### src/rtl/pc_thread_scheduler_pkg.sv
// Shared types and helpers for the barrel-fetch thread scheduler.
// Per-thread lifecycle states and the elaboration-time reset-vector helper.
package pc_sched_pkg;

  typedef longint unsigned u64_t;

  typedef enum logic [1:0] {
    T_IDLE     = 2'd0,
    T_READY    = 2'd1,
    T_INFLIGHT = 2'd2
  } thread_state_e;

  // Only ever evaluated with constant arguments, so no adder is built.
  function automatic u64_t reset_pc(input u64_t base, input u64_t stride, input int unsigned i);
    return base + stride * u64_t'(i);
  endfunction

endpackage

### src/rtl/pc_thread_scheduler_if.sv
// Fetch issue (valid/ready) and next-PC writeback bundle between the
// scheduler (master) and the fetch/execute pipeline (slave).
interface pc_thread_scheduler_if #(
  parameter int XLEN  = 32,
  parameter int TID_W = 3
);
  logic             fetch_valid;
  logic             fetch_ready;
  logic [TID_W-1:0] fetch_tid;
  logic [XLEN-1:0]  fetch_pc;
  logic             wb_valid;
  logic [TID_W-1:0] wb_tid;
  logic [XLEN-1:0]  wb_pc;

  modport master (
    output fetch_valid, fetch_tid, fetch_pc,
    input  fetch_ready,
    input  wb_valid, wb_tid, wb_pc
  );

  modport slave (
    input  fetch_valid, fetch_tid, fetch_pc,
    output fetch_ready,
    output wb_valid, wb_tid, wb_pc
  );
endinterface

### src/rtl/pc_thread_scheduler_rr_arbiter.sv
// Round-robin picker: first asserted request strictly after the pointer,
// wrapping around; the pointer's own slot is considered last.
module rr_arbiter #(
  parameter int NUM_THREADS = 5,
  parameter int TID_W       = 3
) (
  input  logic [NUM_THREADS-1:0] req,
  input  logic [TID_W-1:0]       ptr,
  output logic                   grant_valid,
  output logic [TID_W-1:0]       grant_idx
);

  int idx;

  // Scan from the farthest offset down so the nearest request wins.
  always_comb begin
    grant_valid = 1'b0;
    grant_idx   = '0;
    idx         = 0;
    for (int k = NUM_THREADS; k >= 1; k--) begin
      idx = (int'(ptr) + k) % NUM_THREADS;
      if (req[idx]) begin
        grant_valid = 1'b1;
        grant_idx   = TID_W'(idx);
      end
    end
  end

endmodule

### src/rtl/pc_thread_scheduler.sv
// Per-thread PC file and state tracker that issues {tid, pc} to fetch
// round-robin and absorbs next-PC writebacks from the pipeline.
module pc_thread_scheduler
  import pc_sched_pkg::*;
#(
  parameter int   NUM_THREADS = 5,
  parameter int   XLEN        = 32,
  parameter u64_t PC_BASE     = 0,
  parameter u64_t PC_STRIDE   = 400,
  parameter int   TID_W       = $clog2(NUM_THREADS)
) (
  input  logic                    clk,
  input  logic                    reset,
  input  logic [NUM_THREADS-1:0]  thread_enable,
  input  logic                    clear,
  pc_thread_scheduler_if.master   bus,
  output logic                    wb_err
);

  thread_state_e          state_reg  [NUM_THREADS];
  thread_state_e          state_next [NUM_THREADS];
  logic [XLEN-1:0]        pc_reg     [NUM_THREADS];
  logic [NUM_THREADS-1:0] ready_mask;
  logic [NUM_THREADS-1:0] wb_hit;
  logic [NUM_THREADS-1:0] pick_hit;

  logic                   fetch_valid_reg;
  logic [TID_W-1:0]       fetch_tid_reg;
  logic [XLEN-1:0]        fetch_pc_reg;
  logic [TID_W-1:0]       ptr_reg;
  logic                   wb_err_reg;

  logic                   load_slot;
  logic                   pick_en;
  logic                   grant_valid;
  logic [TID_W-1:0]       grant_idx;
  logic [XLEN-1:0]        grant_pc;

  // The output slot refills when empty or draining; clear blocks any pick.
  assign load_slot = !fetch_valid_reg || bus.fetch_ready;
  assign pick_en   = load_slot && !clear && grant_valid;

  generate
    for (genvar gi = 0; gi < NUM_THREADS; gi++) begin : g_thread
      assign ready_mask[gi] = (state_reg[gi] == T_READY);
      assign wb_hit[gi]     = bus.wb_valid && !clear && (bus.wb_tid == TID_W'(gi))
                              && (state_reg[gi] == T_INFLIGHT);
      assign pick_hit[gi]   = pick_en && (grant_idx == TID_W'(gi));
    end
  endgenerate

  rr_arbiter #(
    .NUM_THREADS (NUM_THREADS),
    .TID_W       (TID_W)
  ) u_arb (
    .req         (ready_mask),
    .ptr         (ptr_reg),
    .grant_valid (grant_valid),
    .grant_idx   (grant_idx)
  );

  always_ff @(posedge clk or negedge reset) begin
    if (!reset) begin
      for (int i = 0; i < NUM_THREADS; i++) begin
        state_reg[i] <= T_IDLE;
        pc_reg[i]    <= XLEN'(reset_pc(PC_BASE, PC_STRIDE, i));
      end
    end else begin
      for (int i = 0; i < NUM_THREADS; i++) begin
        state_reg[i] <= state_next[i];
        if (wb_hit[i]) pc_reg[i] <= bus.wb_pc;
      end
    end
  end

  // A disabled in-flight thread keeps running until its writeback or a clear.
  always_comb begin
    for (int i = 0; i < NUM_THREADS; i++) begin
      state_next[i] = state_reg[i];
      case (state_reg[i])
        T_IDLE:     if (thread_enable[i]) state_next[i] = T_READY;
        T_READY: begin
          if (pick_hit[i])            state_next[i] = T_INFLIGHT;
          else if (!thread_enable[i]) state_next[i] = T_IDLE;
        end
        T_INFLIGHT: if (clear || wb_hit[i])
                      state_next[i] = thread_enable[i] ? T_READY : T_IDLE;
        default:    state_next[i] = T_IDLE;
      endcase
    end
  end

  always_comb begin
    grant_pc = '0;
    for (int i = 0; i < NUM_THREADS; i++) begin
      if (grant_idx == TID_W'(i)) grant_pc = pc_reg[i];
    end
  end

  always_ff @(posedge clk or negedge reset) begin
    if (!reset) begin
      fetch_valid_reg <= 1'b0;
      fetch_tid_reg   <= '0;
      fetch_pc_reg    <= '0;
      ptr_reg         <= TID_W'(NUM_THREADS - 1);
    end else if (clear) begin
      fetch_valid_reg <= 1'b0;
    end else if (load_slot) begin
      fetch_valid_reg <= grant_valid;
      if (grant_valid) begin
        fetch_tid_reg <= grant_idx;
        fetch_pc_reg  <= grant_pc;
        ptr_reg       <= grant_idx;
      end
    end
  end

  // Covers both stale writebacks and out-of-range thread ids.
  always_ff @(posedge clk or negedge reset) begin
    if (!reset) begin
      wb_err_reg <= 1'b0;
    end else if (bus.wb_valid && !clear && !(|wb_hit)) begin
      wb_err_reg <= 1'b1;
    end
  end

  assign bus.fetch_valid = fetch_valid_reg;
  assign bus.fetch_tid   = fetch_tid_reg;
  assign bus.fetch_pc    = fetch_pc_reg;
  assign wb_err          = wb_err_reg;

endmodule

### src/flat_wrapper.sv
// flat-port wrapper written by rule: the top's interface ports become plain ports
module pc_thread_scheduler_flat import pc_sched_pkg::*;
#(
  parameter int   NUM_THREADS = 5,
  parameter int   XLEN        = 32,
  parameter u64_t PC_BASE     = 0,
  parameter u64_t PC_STRIDE   = 400,
  parameter int   TID_W       = $clog2(NUM_THREADS)
)
  (clk, reset, thread_enable, clear, wb_err, bus_fetch_valid, bus_fetch_tid, bus_fetch_pc, bus_fetch_ready, bus_wb_valid, bus_wb_tid, bus_wb_pc);
  pc_thread_scheduler_if #(.XLEN(XLEN), .TID_W(TID_W)) bus_i ();
  input  logic clk;
  input  logic reset;
  input  logic [NUM_THREADS-1:0] thread_enable;
  input  logic clear;
  output logic wb_err;
  output wire logic [$bits(bus_i.fetch_valid)-1:0] bus_fetch_valid;
  output wire logic [$bits(bus_i.fetch_tid)-1:0] bus_fetch_tid;
  output wire logic [$bits(bus_i.fetch_pc)-1:0] bus_fetch_pc;
  input wire logic [$bits(bus_i.fetch_ready)-1:0] bus_fetch_ready;
  input wire logic [$bits(bus_i.wb_valid)-1:0] bus_wb_valid;
  input wire logic [$bits(bus_i.wb_tid)-1:0] bus_wb_tid;
  input wire logic [$bits(bus_i.wb_pc)-1:0] bus_wb_pc;
  assign bus_fetch_valid = bus_i.fetch_valid;
  assign bus_fetch_tid = bus_i.fetch_tid;
  assign bus_fetch_pc = bus_i.fetch_pc;
  assign bus_i.fetch_ready = bus_fetch_ready;
  assign bus_i.wb_valid = bus_wb_valid;
  assign bus_i.wb_tid = bus_wb_tid;
  assign bus_i.wb_pc = bus_wb_pc;
  pc_thread_scheduler #(.NUM_THREADS(NUM_THREADS), .XLEN(XLEN), .PC_BASE(PC_BASE), .PC_STRIDE(PC_STRIDE), .TID_W(TID_W)) u_core (.clk(clk), .reset(reset), .thread_enable(thread_enable), .clear(clear), .bus(bus_i), .wb_err(wb_err));
endmodule
### config.mk
export PLATFORM = asap7
export DESIGN_NAME = pc_thread_scheduler_flat
export DESIGN_NICKNAME = d
export VERILOG_FILES = /design/src/rtl/pc_thread_scheduler_pkg.sv /design/src/rtl/pc_thread_scheduler_if.sv /design/src/rtl/pc_thread_scheduler_rr_arbiter.sv /design/src/rtl/pc_thread_scheduler.sv /design/src/flat_wrapper.sv
export SDC_FILE = /design/constraint.sdc
export NUM_CORES = 1
export LEC_CHECK = 0
export BUFFER_PORTS_ARGS = -buffer_cell BUFx2_ASAP7_75t_R
export CELL_PAD_IN_SITES_DETAIL_PLACEMENT = 0
export CELL_PAD_IN_SITES_GLOBAL_PLACEMENT = 1
export CORE_MARGIN = 1.2
export CORE_UTILIZATION = 45
export CORNER = BC
export CTS_CLUSTER_DIAMETER = 30
export DETAILED_ROUTE_END_ITERATION = 10
export GPL_ROUTABILITY_DRIVEN = 1
export PLACE_DENSITY = 0.8
export SETUP_SLACK_MARGIN = 15.0
export SLEW_MARGIN = 20
export SYNTH_ARGS = -nofsm -noshare
export SYNTH_HDL_FRONTEND = slang
export SYNTH_SLANG_ARGS = --single-unit
export TNS_END_PERCENT = 50
### constraint.sdc
# times in ps, capacitances in fF
create_clock -name clk -period 410 [get_ports clk]
set_clock_uncertainty 20 [all_clocks]
set_input_delay 41 -clock clk [delete_from_list [all_inputs] [get_ports clk]]
set_output_delay 41 -clock clk [all_outputs]
set_load 2 [all_outputs]
# After elaboration in Yosys (flattened, before gate mapping)
# Index checks and enable logic that the tools add are counted.
[word_totals]
ff_bits = 210
latch_bits = 0
ramBits = 0
rom_bits = 0
out_inout_bits = 37
word_cells = 169
n_memories = 0
[op_classes]
add_sub_neg = 5
mul = 0
n_div = 5
magnitude_cmp = 5
n_eq_ne = 33
shifts = 0
muxes = 62
bitwise = 1
reduce_logical = 43
[ops]
columns = ["cell", "n"]
rows = [
  ["32-bit by 5-bit less-than comparator with 1-bit output, second input constant", 5],
  ["32-bit by 4-bit modulo with 32-bit output, second input constant", 5],
  ["32-bit two-way mux", 5],
  ["2-bit two-way mux", 20],
  ["2-bit case mux with 3 select lines", 5],
  ["1-bit two-way mux", 22],
  ["2-bit != test, second input constant", 10],
  ["1-bit logical AND", 19],
  ["3-bit AND reduction", 6],
  ["1-bit binary-select mux with 3-bit select", 5],
  ["3-bit two-way mux", 5],
  ["3-bit by 2-bit != test with 1-bit output, second input constant", 5],
  ["3-bit by 2-bit == test with 1-bit output, second input constant", 4],
  ["2-bit by 1-bit == test with 1-bit output, second input constant", 5],
  ["2-bit == test, second input constant", 5],
  ["2-bit zero test", 5],
  ["3-bit by 2-bit adder with 4-bit output, second input constant", 2],
  ["3-bit by 3-bit adder with 4-bit output, second input constant", 2],
  ["3-bit by 1-bit == test with 1-bit output, second input constant", 2],
  ["3-bit == test, second input constant", 2],
  ["3-bit zero test", 2],
  ["1-bit logical OR", 6],
  ["5-bit OR reduction", 1],
  ["3-bit by 1-bit adder with 4-bit output, second input constant", 1],
  ["3 further kinds", 5],
]

# Depth between registers and ports, before layout
# Gate-level depths: netlist (run 1).
[logic_depth]
depth_word = 16
mapped_depth = 13

# Modules after synthesis
# From an unflattened synthesis (run 1), not the netlist that was laid out.
[unflattened]
cells_unflattened = 1068
hier_area_um2 = 158.995
[modules_own_cells]
columns = ["module", "n_inst", "cells_per_inst", "area_per_inst_um2"]
rows = [
  ["pc_thread_scheduler", 1, 967, 148.585],
  ["rr_arbiter", 1, 101, 10.410],
]

# Least setup slack after synthesis (run 1)
# OpenSTA, ideal clock, no wires.
[synth_timing]
kind = "register to register"
from = "reg u_core.ptr_reg[2]"
to = "reg u_core.fetch_pc_reg[5], in the netlist u_core.bus.fetch_pc[5]"
arrival_time_ps = 280.0
t_required_ps = 374.5
slack_ps = 94.5
stages_incl_launch_ff = 13
cell_sequence = "DFFASRHQNx1 BUFx6f BUFx4f AND3x2 OR3x1 AO221x2 AND2x2 OA21x2 BUFx3 BUFx3 OR4x1 OA211x2 AOI22x1"
[synth_via]
elab_chain_len = 16
word_cells_on_any_way = 46
classes_between = "5 x add/sub; 5 x div; 4 x eq/ne; 30 x mux; 2 x reduce/logical"
[synth_lines]
columns = ["item", "line", "text"]
rows = [
  ["start: declaration", "pc_thread_scheduler.sv:30", "logic [TID_W-1:0] ptr_reg;"],
  ["start signal: assignment", "pc_thread_scheduler.sv:105", "ptr_reg <= TID_W'(NUM_THREADS - 1);"],
  ["start signal: assignment", "pc_thread_scheduler.sv:113", "ptr_reg <= grant_idx;"],
  ["3-bit by 3-bit adder with 4-bit output", "pc_thread_scheduler_rr_arbiter.sv:21", "idx = (int'(ptr) + k) % NUM_THREADS;"],
  ["32-bit by 4-bit modulo with 32-bit output", "pc_thread_scheduler_rr_arbiter.sv:21", ""],
  ["1-bit binary-select mux with 3-bit select", "pc_thread_scheduler_rr_arbiter.sv:22", "if (req[idx]) begin"],
  ["1-bit two-way mux (not written as such) (2 in a row)", "pc_thread_scheduler_rr_arbiter.sv:22", ""],
  ["3-bit two-way mux (5 in a row)", "pc_thread_scheduler_rr_arbiter.sv:22", ""],
  ["3-bit zero test", "pc_thread_scheduler.sv:96", "if (grant_idx == TID_W'(i)) grant_pc = pc_reg[i];"],
  ["32-bit two-way mux (5 in a row)", "pc_thread_scheduler.sv:96", ""],
  ["end signal: assignment", "pc_thread_scheduler.sv:112", "fetch_pc_reg <= grant_pc;"],
  ["end: declaration", "pc_thread_scheduler.sv:29", "logic [XLEN-1:0] fetch_pc_reg;"],
]
# Parallel ways exist; a longest one is shown, timed or not. The select of a mux whose other input is x is not followed.
# A chain may end at the register's enable or synchronous reset.

# Worst setup path in the final report (run 1)
[layout_timing]
from = "reg u_core.ptr_reg[1]"
to = "reg u_core.state_reg[4] (netlist name)"
[layout_via]
elab_chain_len = 14
word_cells_on_any_way = 42
classes_between = "5 x add/sub; 5 x div; 2 x eq/ne; 27 x mux; 3 x reduce/logical"
[layout_lines]
columns = ["item", "line", "text"]
rows = [
  ["3-bit by 3-bit adder with 4-bit output", "pc_thread_scheduler_rr_arbiter.sv:21", ""],
  ["32-bit by 4-bit modulo with 32-bit output", "pc_thread_scheduler_rr_arbiter.sv:21", ""],
  ["1-bit binary-select mux with 3-bit select", "pc_thread_scheduler_rr_arbiter.sv:22", ""],
  ["1-bit two-way mux (not written as such) (2 in a row)", "pc_thread_scheduler_rr_arbiter.sv:22", ""],
  ["3-bit two-way mux / 1-bit two-way mux (equally long branches) (5 in a row)", "pc_thread_scheduler_rr_arbiter.sv:22", ""],
  ["3-bit by 2-bit == test with 1-bit output / 1-bit logical AND (equally long branches)", "pc_thread_scheduler.sv:48, pc_thread_scheduler.sv:41", ""],
  ["1-bit logical AND *", "pc_thread_scheduler.sv:48", "assign pick_hit[gi] = pick_en && (grant_idx == TID_W'(gi));"],
  ["3-bit by 2-bit != test with 1-bit output (no source line) / 2-bit two-way mux (equally long branches)", "--", ""],
  ["3-bit AND reduction (no source line) / 2-bit case mux with 3 select lines (equally long branches)", "--", ""],
  ["end signal: indexed assignment", "pc_thread_scheduler.sv:70", "state_reg[i] <= state_next[i];"],
  ["end: declaration", "pc_thread_scheduler.sv:20", "thread_state_e state_reg [NUM_THREADS];"],
]
# Mark *: on every way between the ends. The rest lies on a longest branch, timed or not. The select of a mux whose other input is x is not followed.

==> out/metrics.cfg, run 1 <==
[finish]
largest_reg_flops=160
nFillCells=1857
multi_input_area_um2=69.2
drive_gt1_frac=0.319
num-nets-final=1574
seq_area_um2=78.8
synthToLayoutAreaGrowth_pct=22.9
insertedDiodeCount=0

[global_routing]
grt_max_degree=66
grt_pass1_wl_mm=5.90
grt_use_total=0.0992
gr-total-overflow=0
grt_pass1_vias=11100

[outcome]
status=completed

[floorplan]
die_w_um=21.2
num_io_pins=82
core-area_um2=343
start_util=0.462
dieArea_um2=448
fp-row-count=68
die_h_um=21.2

[power_and_ir_drop]
cellPowerDensity_nw_per_um2=28500
ir_worst_vdd_v=0.0123
p_total_uw=5550
p_leak_uw=0.103

[clock_tree]
path_clk_slew_ps=13
root_buffer=BUFx4
insertion_delay_ps=75
ctsHtreeMaxLevel=1
cts_tree=done
clkSinkCount=208
clk_path_buf_depth=3
numCtsBuffers=25
post-cts-setup-buffers=0

[synthesis]
synth_warnings=1
async_flop_share=1.00
ys.flop_type=DFFASRHQNx1
synthesis.area_um2=159
synthDominantCellAreaShare=0.497
yosysTopAreaCell=DFFASRHQNx1
yosysMostFrequentCell=AO21x1
synth-seq-area-share=0.497
ys_types=41
synth.area.top_cells=DFFASRHQNx1 (50%), AO21x1 (12%), NOR2x1 (9.3%)
syn_area_per_cell_um2=0.148
yosys-top-cells-count=AO21x1 (216), DFFASRHQNx1 (208), NOR2x1 (168)
ys_seq_elements=208
synth_cells=1071

[timing]
setup_tns_ps=0
fin_crit_sh=0.939
rsz0062_at_grt=false
fmax_mhz=2600
max_slew_margin=0.447
hold_viol_final=0
setup_viol_count_final=0
min_period_ps=385
tightest_slew_ps=177
maxSlewViolCount=0

[place]
hpwl_mm=2.29
gp_congestion=0.547
io_buffers=81

[hold_path]
hp-class=input pin to flip-flop
min_delay_path_depth=5

[route]
firstDrtPassIters=4
vias=12200
avgViaCountPerCell=7.22
routed_wl_mm=3.74
drt_iter0_drc=313
wl_per_cell_um=2.22
final_antenna_net_count=0
drc_errors=0

[worst_setup_path]
cp_max_fo=18
cp-start-kind=flip-flop
crit_type=flip-flop to flip-flop
arrival_ps=424
worst_setup_path_end_kind=flip-flop
critPathRequiredTime_ps=449
r2r_cells=11

[job]
drv_cap=0

[through the flow]
stage,area (um^2),utilization,setup slack [ps],hold slack (ps),cells
floorplan,168,-,94.5,-4.79,1278
global placement,174,0.506,42.5,17.8,1441
detailed placement,174,0.506,38.6,18.1,1441
CTS,195,0.567,34.1,0.256,1679
global route,195,0.568,17.5,0.0853,1683
finish,195,0.568,25.2,2.57,1683
[layer usage]
metal / part of all wire / wire length (um) / GRT usage / vias to the layer above
M1: - / - / - / 4442
M2: 0.37 / 1400 / 0.241 / 6824
M3: 0.50 / 1880 / 0.208 / 798
M4: 0.10 / 375 / 0.0175 / 95
M5: 0.024 / 89 / 0.0152 / 0
M6: 0 / 0 / 0 / 0
M7: 0 / 0 / 0 / -
[worst max-delay path: stages, from the launching register on]
cell,delay (ps)
DFFASRHQNx1,68
INVx2,35
AND3x2,27
OR3x1,21
AO221x2,31
AO221x1,29
OA21x2,34
BUFx6f,24
AND2x2,25
AOI21x1,10
OA21x2,17
BUFx2,12
[cell usage in the layout, fill, tap and decap left out, types with 3 or more instances in the layout]
cell         netlist  routed
AOI211x1           3       3
AO221x1            4       4
AND3x1            21      19
BUFx3             13      25
AND2x2            15      15
OAI21x1           16      16
OA21x2            48      48
AOI21x1            9       9
OR3x1             37      37
BUFx8              0      30
AND4x1             7       4
AND3x2             1       3
TIEHIx1            1     208
BUFx4              0       4
AND4x2             0       3
NOR2x1           168     168
AO22x1             4       4
AO21x1           216     216
AO211x2            3       3
OR4x1             38      38
AOI22x1           33      33
INVx1             69      69
NAND2x1           11      11
BUFx6f             5       9
DFFASRHQNx1      208     208
BUFx2             65     285
OA211x2           49      49
[where the power goes]
group	switching (uW)	internal, uW
clock	282	408
combinational	1790	1700
sequential	212	1150
[cells by family after synthesis]
group           synth area share
buf+inv                   0.0667
xor+xnor                 0.00303
other cells             0.000276
compound gates             0.260
flops                      0.497
simple gates               0.172
[cell type report]
cell class                 instances  share of cell area
sequential                       208               0.405
multi-input combinational        702               0.355
timing repair buffer             312               0.122
tie                              208              0.0467
clock buffer                      43              0.0339
tap                              136              0.0203
inverter                          72              0.0166
clock inverter                     2            0.000973
[final timing paths]
| path | end | start | slack [ps] |
|---|---|---|---|
| max reg2reg | u_core.state_reg[4]$_DFFE_PN0P_ | u_core.ptr_reg[1]$_DFFE_PN0P_ | 25 |
| min | u_core.pc_reg[38]$_DFFE_PN0P_ | bus_wb_pc[6] | 3 |
| max | u_core.state_reg[4]$_DFFE_PN0P_ | u_core.ptr_reg[1]$_DFFE_PN0P_ | 25 |
| min reg2reg | u_core.bus.fetch_pc[12]$_DFFE_PN0P_ | u_core.bus.fetch_pc[12]$_DFFE_PN0P_ | 19 |
| min in group asynchronous | u_core.ptr_reg[2]$_DFFE_PN1P_ | reset | 8 |
| max in group asynchronous | u_core.state_reg[8]$_DFFE_PN0P_ | reset | 289 |
[what timing repair did]
| item | 4_1_cts | 5_1_grt |
|---|---|---|
| hold endpoints to repair | 219 | 13 |
| hold buffers | 193 | 4 |
| gates resized for setup | 0 | 0 |
Note: power is estimated with default switching activity, not from simulation.
==> run 2: changes to the inputs <==
==> constraint.sdc (replaced) <==
# times in ps, capacitances in fF
create_clock -name clk -period 410 [get_ports clk]
set_clock_uncertainty 20 [all_clocks]
set_input_delay 20.5 -clock clk [delete_from_list [all_inputs] [get_ports clk]]
set_output_delay 20.5 -clock clk [all_outputs]
set_load 2 [all_outputs]
==> out/metrics.cfg, run 2 (synthesis results as in run 1) <==
[worst_setup_path]
cp_max_fo=65
critPathRequiredTime_ps=447
arrival_ps=420
r2r_slack_ps=26
crit_buf_inv=2
timing.rr.end=u_core.bus.fetch_pc[30]$_DFFE_PN0P_
worst_setup_path_end_kind=flip-flop
critical_path.max_stage_delay_ps=50
crit_type=flip-flop to flip-flop
cp-start-kind=flip-flop
crit_slowest_cell=DFFASRHQNx1
cp_cell_sequence=BUFx3 -> XNOR2x2 -> OAI21x1 -> OA22x2 -> AO221x2 -> AO22x2 -> AOI211x1 -> BUFx6f -> OR4x1 -> OA211x2 -> AOI22x1
r2r_cells=11
r2r-start=u_core.ptr_reg[2]$_DFFE_PN1P_
critPathTopFamily=compound AO/OA/AOI/OAI gates

[timing]
setup_tns_ps=0
fmax_mhz=2610
fin_crit_sh=0.935
max_slew_margin=0.456
setup_viol_count_final=0
min_period_ps=384
rsz0062_at_grt=false
hold_viol_final=0
tightest_slew_ps=174
maxSlewViolCount=0
hold_slack_ps=3.51

[route]
routed_wl_mm=3.75
vias=12300
wl_m2_mm=1.43
final_antenna_net_count=0
firstDrtPassIters=4
avgViaCountPerCell=7.06
drc_errors=0
route.m3.wl_mm=1.85
drt_iter0_drc=277
wl_per_cell_um=2.14
wl_m4_um=372

[hold_path]
min_to=u_core.pc_reg[73]$_DFFE_PN1P_
hp-class=input pin to flip-flop
hold_start=bus_wb_pc[9]
min_delay_path_depth=7

[floorplan]
die_w_um=21.2
dieArea_um2=448
core-area_um2=343
fp-row-count=68
die_h_um=21.2
start_util=0.462
num_io_pins=82

[finish]
final_cell_mix=BUFx2 (353), AO21x1 (216), DFFASRHQNx1 (208), TIEHIx1 (208), NOR2x1 (168)
insertedDiodeCount=0
largest_reg_flops=160
synthToLayoutAreaGrowth_pct=26.3
num-nets-final=1641
drive_gt1_frac=0.346
nFillCells=1790
final_util=0.584
final_common_cell=BUFx2

[place]
io_buffers=81
hpwl_mm=2.27
gp_congestion=0.541

[power_and_ir_drop]
ir_worst_vdd_v=0.0188
p_leak_uw=0.107
cellPowerDensity_nw_per_um2=27800

[clock_tree]
ctsHtreeMaxLevel=1
numCtsBuffers=26
path_clk_slew_ps=12
insertion_delay_ps=74
clkSinkCount=208
root_buffer=BUFx4
cts_tree=done
clk_path_buf_depth=3
post-cts-setup-buffers=0

[outcome]
status=completed

[global_routing]
grt_max_degree=73
gr-total-overflow=0
grt_use_total=0.0996
grt_pass1_wl_mm=5.94
grt_pass1_vias=11300

[job]
drv_cap=0

==> run 2: changes by cell type in the layout (fill, tap and decap cells not counted), sizes merged <==
cell	before	now
CKINVDC	0	1
BUF	355	421
INV	74	72
==> run 2: area by class of cell <==
class	count	area, um^2	share of cell area
tie cells	208	9.10	0.0454
clock buffers	43	6.82	0.0341
repair buffers	378	28.7	0.144
well taps	136	3.97	0.0198
flip-flops and latches	208	78.8	0.394
multi-input cells	702	69.2	0.345
inverters	72	3.24	0.0162
clock inverters	1	0.350	0.00175
==> run 2: how the worst max path moves through the flow <==
stage	from	to	slack, ps	cells after the start
2_1_floorplan	u_core.ptr_reg[2]$_DFFE_PN1P_	u_core.bus.fetch_pc[5]$_DFFE_PN0P_	95	12
3_5_place_dp	u_core.ptr_reg[2]$_DFFE_PN1P_	u_core.bus.fetch_pc[14]$_DFFE_PN0P_	52	11
5_1_grt	u_core.ptr_reg[2]$_DFFE_PN1P_	u_core.bus.fetch_pc[18]$_DFFE_PN0P_	34	10
6_report	u_core.ptr_reg[2]$_DFFE_PN1P_	u_core.bus.fetch_pc[30]$_DFFE_PN0P_	26	11
3_3_place_gp	u_core.ptr_reg[2]$_DFFE_PN1P_	u_core.bus.fetch_pc[4]$_DFFE_PN0P_	52	11
4_1_cts	u_core.ptr_reg[2]$_DFFE_PN1P_	u_core.bus.fetch_pc[19]$_DFFE_PN0P_	47	11
==> run 2: power by group <==
| part | switching, uW | internal [uW] | total [uW] | leakage (uW) |
|---|---|---|---|---|
| combinational | 1800 | 1710 | 3520 | 0.0741 |
| clock | 280 | 426 | 706 | 0.00598 |
| sequential | 196 | 1160 | 1350 | 0.0264 |
| total | 2280 | 3290 | 5570 | 0.107 |
==> run 2: what timing repair did <==
item / 4_1_cts / 5_1_grt
hold endpoints to repair: 399 / 2
resized for setup: 0 / 0
setup endpoints to repair: 0 / 0
hold buffers: 264 / 2
==> run 2: layer usage <==
metal | share of wire | vias to the layer above | track usage
M1 | - | 4574 | -
M2 | 0.38 | 6914 | 0.246
M3 | 0.49 | 767 | 0.204
M4 | 0.099 | 83 | 0.0192
M5 | 0.024 | 0 | 0.0165
M6 | 0 | 0 | 0
M7 | 0 | - | 0
==> run 2: stage by stage <==
stage	instances	setup slack [ps]	area [um^2]	total power [uW]
CTS	1746	47.1	200	5560
global placement	1438	51.8	174	4750
global route	1748	34.4	200	5760
floorplan	1278	94.5	168	4400
detailed placement	1438	51.8	174	4760
finish	1748	26.4	200	5570
==> run 2: worst register-to-register path: cells and delay by family, from the launching register on <==
kind            cells  stage delay (ps)
buf+inv             2               53
simple gates        1               79
xor+xnor            1               33
flops               1               50
compound gates      7              133
==> run 3: changes to the inputs <==
CORE_ASPECT_RATIO = 0.5   (was default)
PLACE_DENSITY = 0.83   (was 0.8)
clock period = 310 ps   (was 410 ps; I/O delays follow)
==> out/metrics.cfg, run 3 (synthesis results as in run 1) <==
[outcome]
violations=negative setup slack
status=complete, but fails checks

[timing]
hold_viol_final=0
hold_slack_ps=0.959
max_slew_margin=0.516
fmax_mhz=2930
fin_crit_sh=1.10
min_period_ps=341
setup_viol_count_final=42
tightest_slew_ps=155
setup_tns_ps=-993
rsz0062_at_grt=true
maxSlewViolCount=0
fin_ws_ps=-31.2

[route]
avgViaCountPerCell=7.38
final_antenna_net_count=0
vias=13300
wl_per_cell_um=2.33
drc_errors=0
drt_iter0_drc=352
routed_wl_mm=4.20
firstDrtPassIters=6

[place]
hpwl_mm=2.53
io_buffers=81
gp_congestion=0.595
place_area_um2=182

[worst_setup_path]
cp_cell_sequence=BUFx6f -> INVx4 -> AND2x4 -> AO22x1 -> AO221x2 -> BUFx3 -> AOI221x1 -> BUFx3 -> AO211x2 -> AO211x2 -> BUFx6f -> OA211x2 -> AOI22x1
crit_slowest_cell=DFFASRHQNx1
critical_path.max_stage_delay_ps=48
critPathRequiredTime_ps=335
worst_setup_path_end_kind=flip-flop
cp_max_fo=9
cp-start-kind=flip-flop
crit_type=flip-flop to flip-flop
arrival_ps=366

[finish]
final_cell_mix=BUFx2 (322), AO21x1 (216), DFFASRHQNx1 (208), TIEHIx1 (208), NOR2x1 (168)
final_common_cell=BUFx2
num-nets-final=1721
insertedDiodeCount=0
final_util=0.610
drive_gt1_frac=0.374
nFillCells=1697
fin_area_um2=209
largest_reg_flops=160
synthToLayoutAreaGrowth_pct=31.9

[power_and_ir_drop]
seq_power_share=0.210
p_sw_frac=0.399
internal_power_uw=5100
p_leak_uw=0.119
cellPowerDensity_nw_per_um2=40500
power_frac_clock=0.084
ir_worst_vdd_v=0.0164
p_switching_uw=3380
comb_power_share=0.706
p_total_uw=8480

[floorplan]
dieArea_um2=454
core-area_um2=343
num_io_pins=82
start_util=0.462
die_w_um=28.9
fp-row-count=48
die_h_um=15.7

[clock_tree]
cts_tree=done
numCtsBuffers=12
path_clk_slew_ps=17
clk_path_buf_depth=3
insertion_delay_ps=63
root_buffer=BUFx8
ctsHtreeMaxLevel=1
clkSinkCount=208

[global_routing]
grt_use_total=0.110
gr-total-overflow=0
grt_pass1_wl_mm=6.54
grt_pass1_vias=12200
grt_max_degree=61

[job]
drv_cap=0

[hold_path]
hp-class=input pin to flip-flop

run 3: timing repair:
action | in CTS | in global routing
endpoints found under the setup margin | 45 | 46
hold buffers | 237 | 0
setup buffers | 23 | 1
pin swaps | 13 | 33
resized for setup | 43 | 11
hold endpoints to repair | 324 | 0
gates cloned | 11 | 1
run 3: layout make-up:
cell class	count	area [um^2]	area share
clock buffer	16	3.95	0.0189
clock inverter	3	0.277	0.00132
inverter	72	3.30	0.0158
multi-input combinational	702	69.6	0.333
sequential	208	78.8	0.377
tap	121	3.53	0.0169
tie	208	9.10	0.0435
timing repair buffer	472	40.6	0.194
run 3: worst max-delay path, delay by kind of cell (launching register included):
| kind | cells | cell delay, ps |
|---|---|---|
| compound gates | 7 | 144 |
| buf+inv | 5 | 86 |
| flops | 1 | 48 |
| simple gates | 1 | 17 |
run 3: power groups by stage:
stage	registers, uW	logic, uW	clock network (uW)
after floorplan	1770	4120	0
after global placement	1800	5150	0
after detailed placement	1800	5190	0
after CTS	1780	5840	714
after global routing	1790	6190	741
final	1780	5990	714
run 3: final timing paths:
| kind | from | end | slack, ps | depth (start not counted) |
|---|---|---|---|---|
| worst max-delay path | u_core.ptr_reg[2]$_DFFE_PN1P_ | u_core.bus.fetch_pc[22]$_DFFE_PN0P_ | -31 | 13 |
| worst min-delay path | bus_wb_pc[5] | u_core.pc_reg[5]$_DFFE_PN0P_ | 1 | 6 |
| worst max register to register | u_core.ptr_reg[2]$_DFFE_PN1P_ | u_core.bus.fetch_pc[22]$_DFFE_PN0P_ | -31 | 13 |
| worst min register to register | u_core.bus.fetch_pc[4]$_DFFE_PN0P_ | u_core.bus.fetch_pc[4]$_DFFE_PN0P_ | 19 | 1 |
| max in group asynchronous | reset | u_core.pc_reg[25]$_DFFE_PN0P_ | 174 | 7 |
| min in group asynchronous | reset | u_core.pc_reg[107]$_DFFE_PN0P_ | 6 | 6 |
run 3: metrics by stage:
stage | instances | worst slack, ps
3_5_place_dp | 1510 | -21.0
4_1_cts | 1800 | -20.6
5_1_grt | 1802 | -36.2
6_report | 1802 | -31.2
2_1_floorplan | 1278 | -1.09
3_3_place_gp | 1510 | -20.1
run 3: layer usage:
layer | up-vias | global-route usage | wire length [um]
M7 | - | 0 | 0
M6 | 0 | 0 | 0
M5 | 0 | 0.0191 | 121
M4 | 113 | 0.0231 | 643
M3 | 1179 | 0.223 | 2040
M2 | 7279 | 0.274 | 1400
M1 | 4723 | - | -
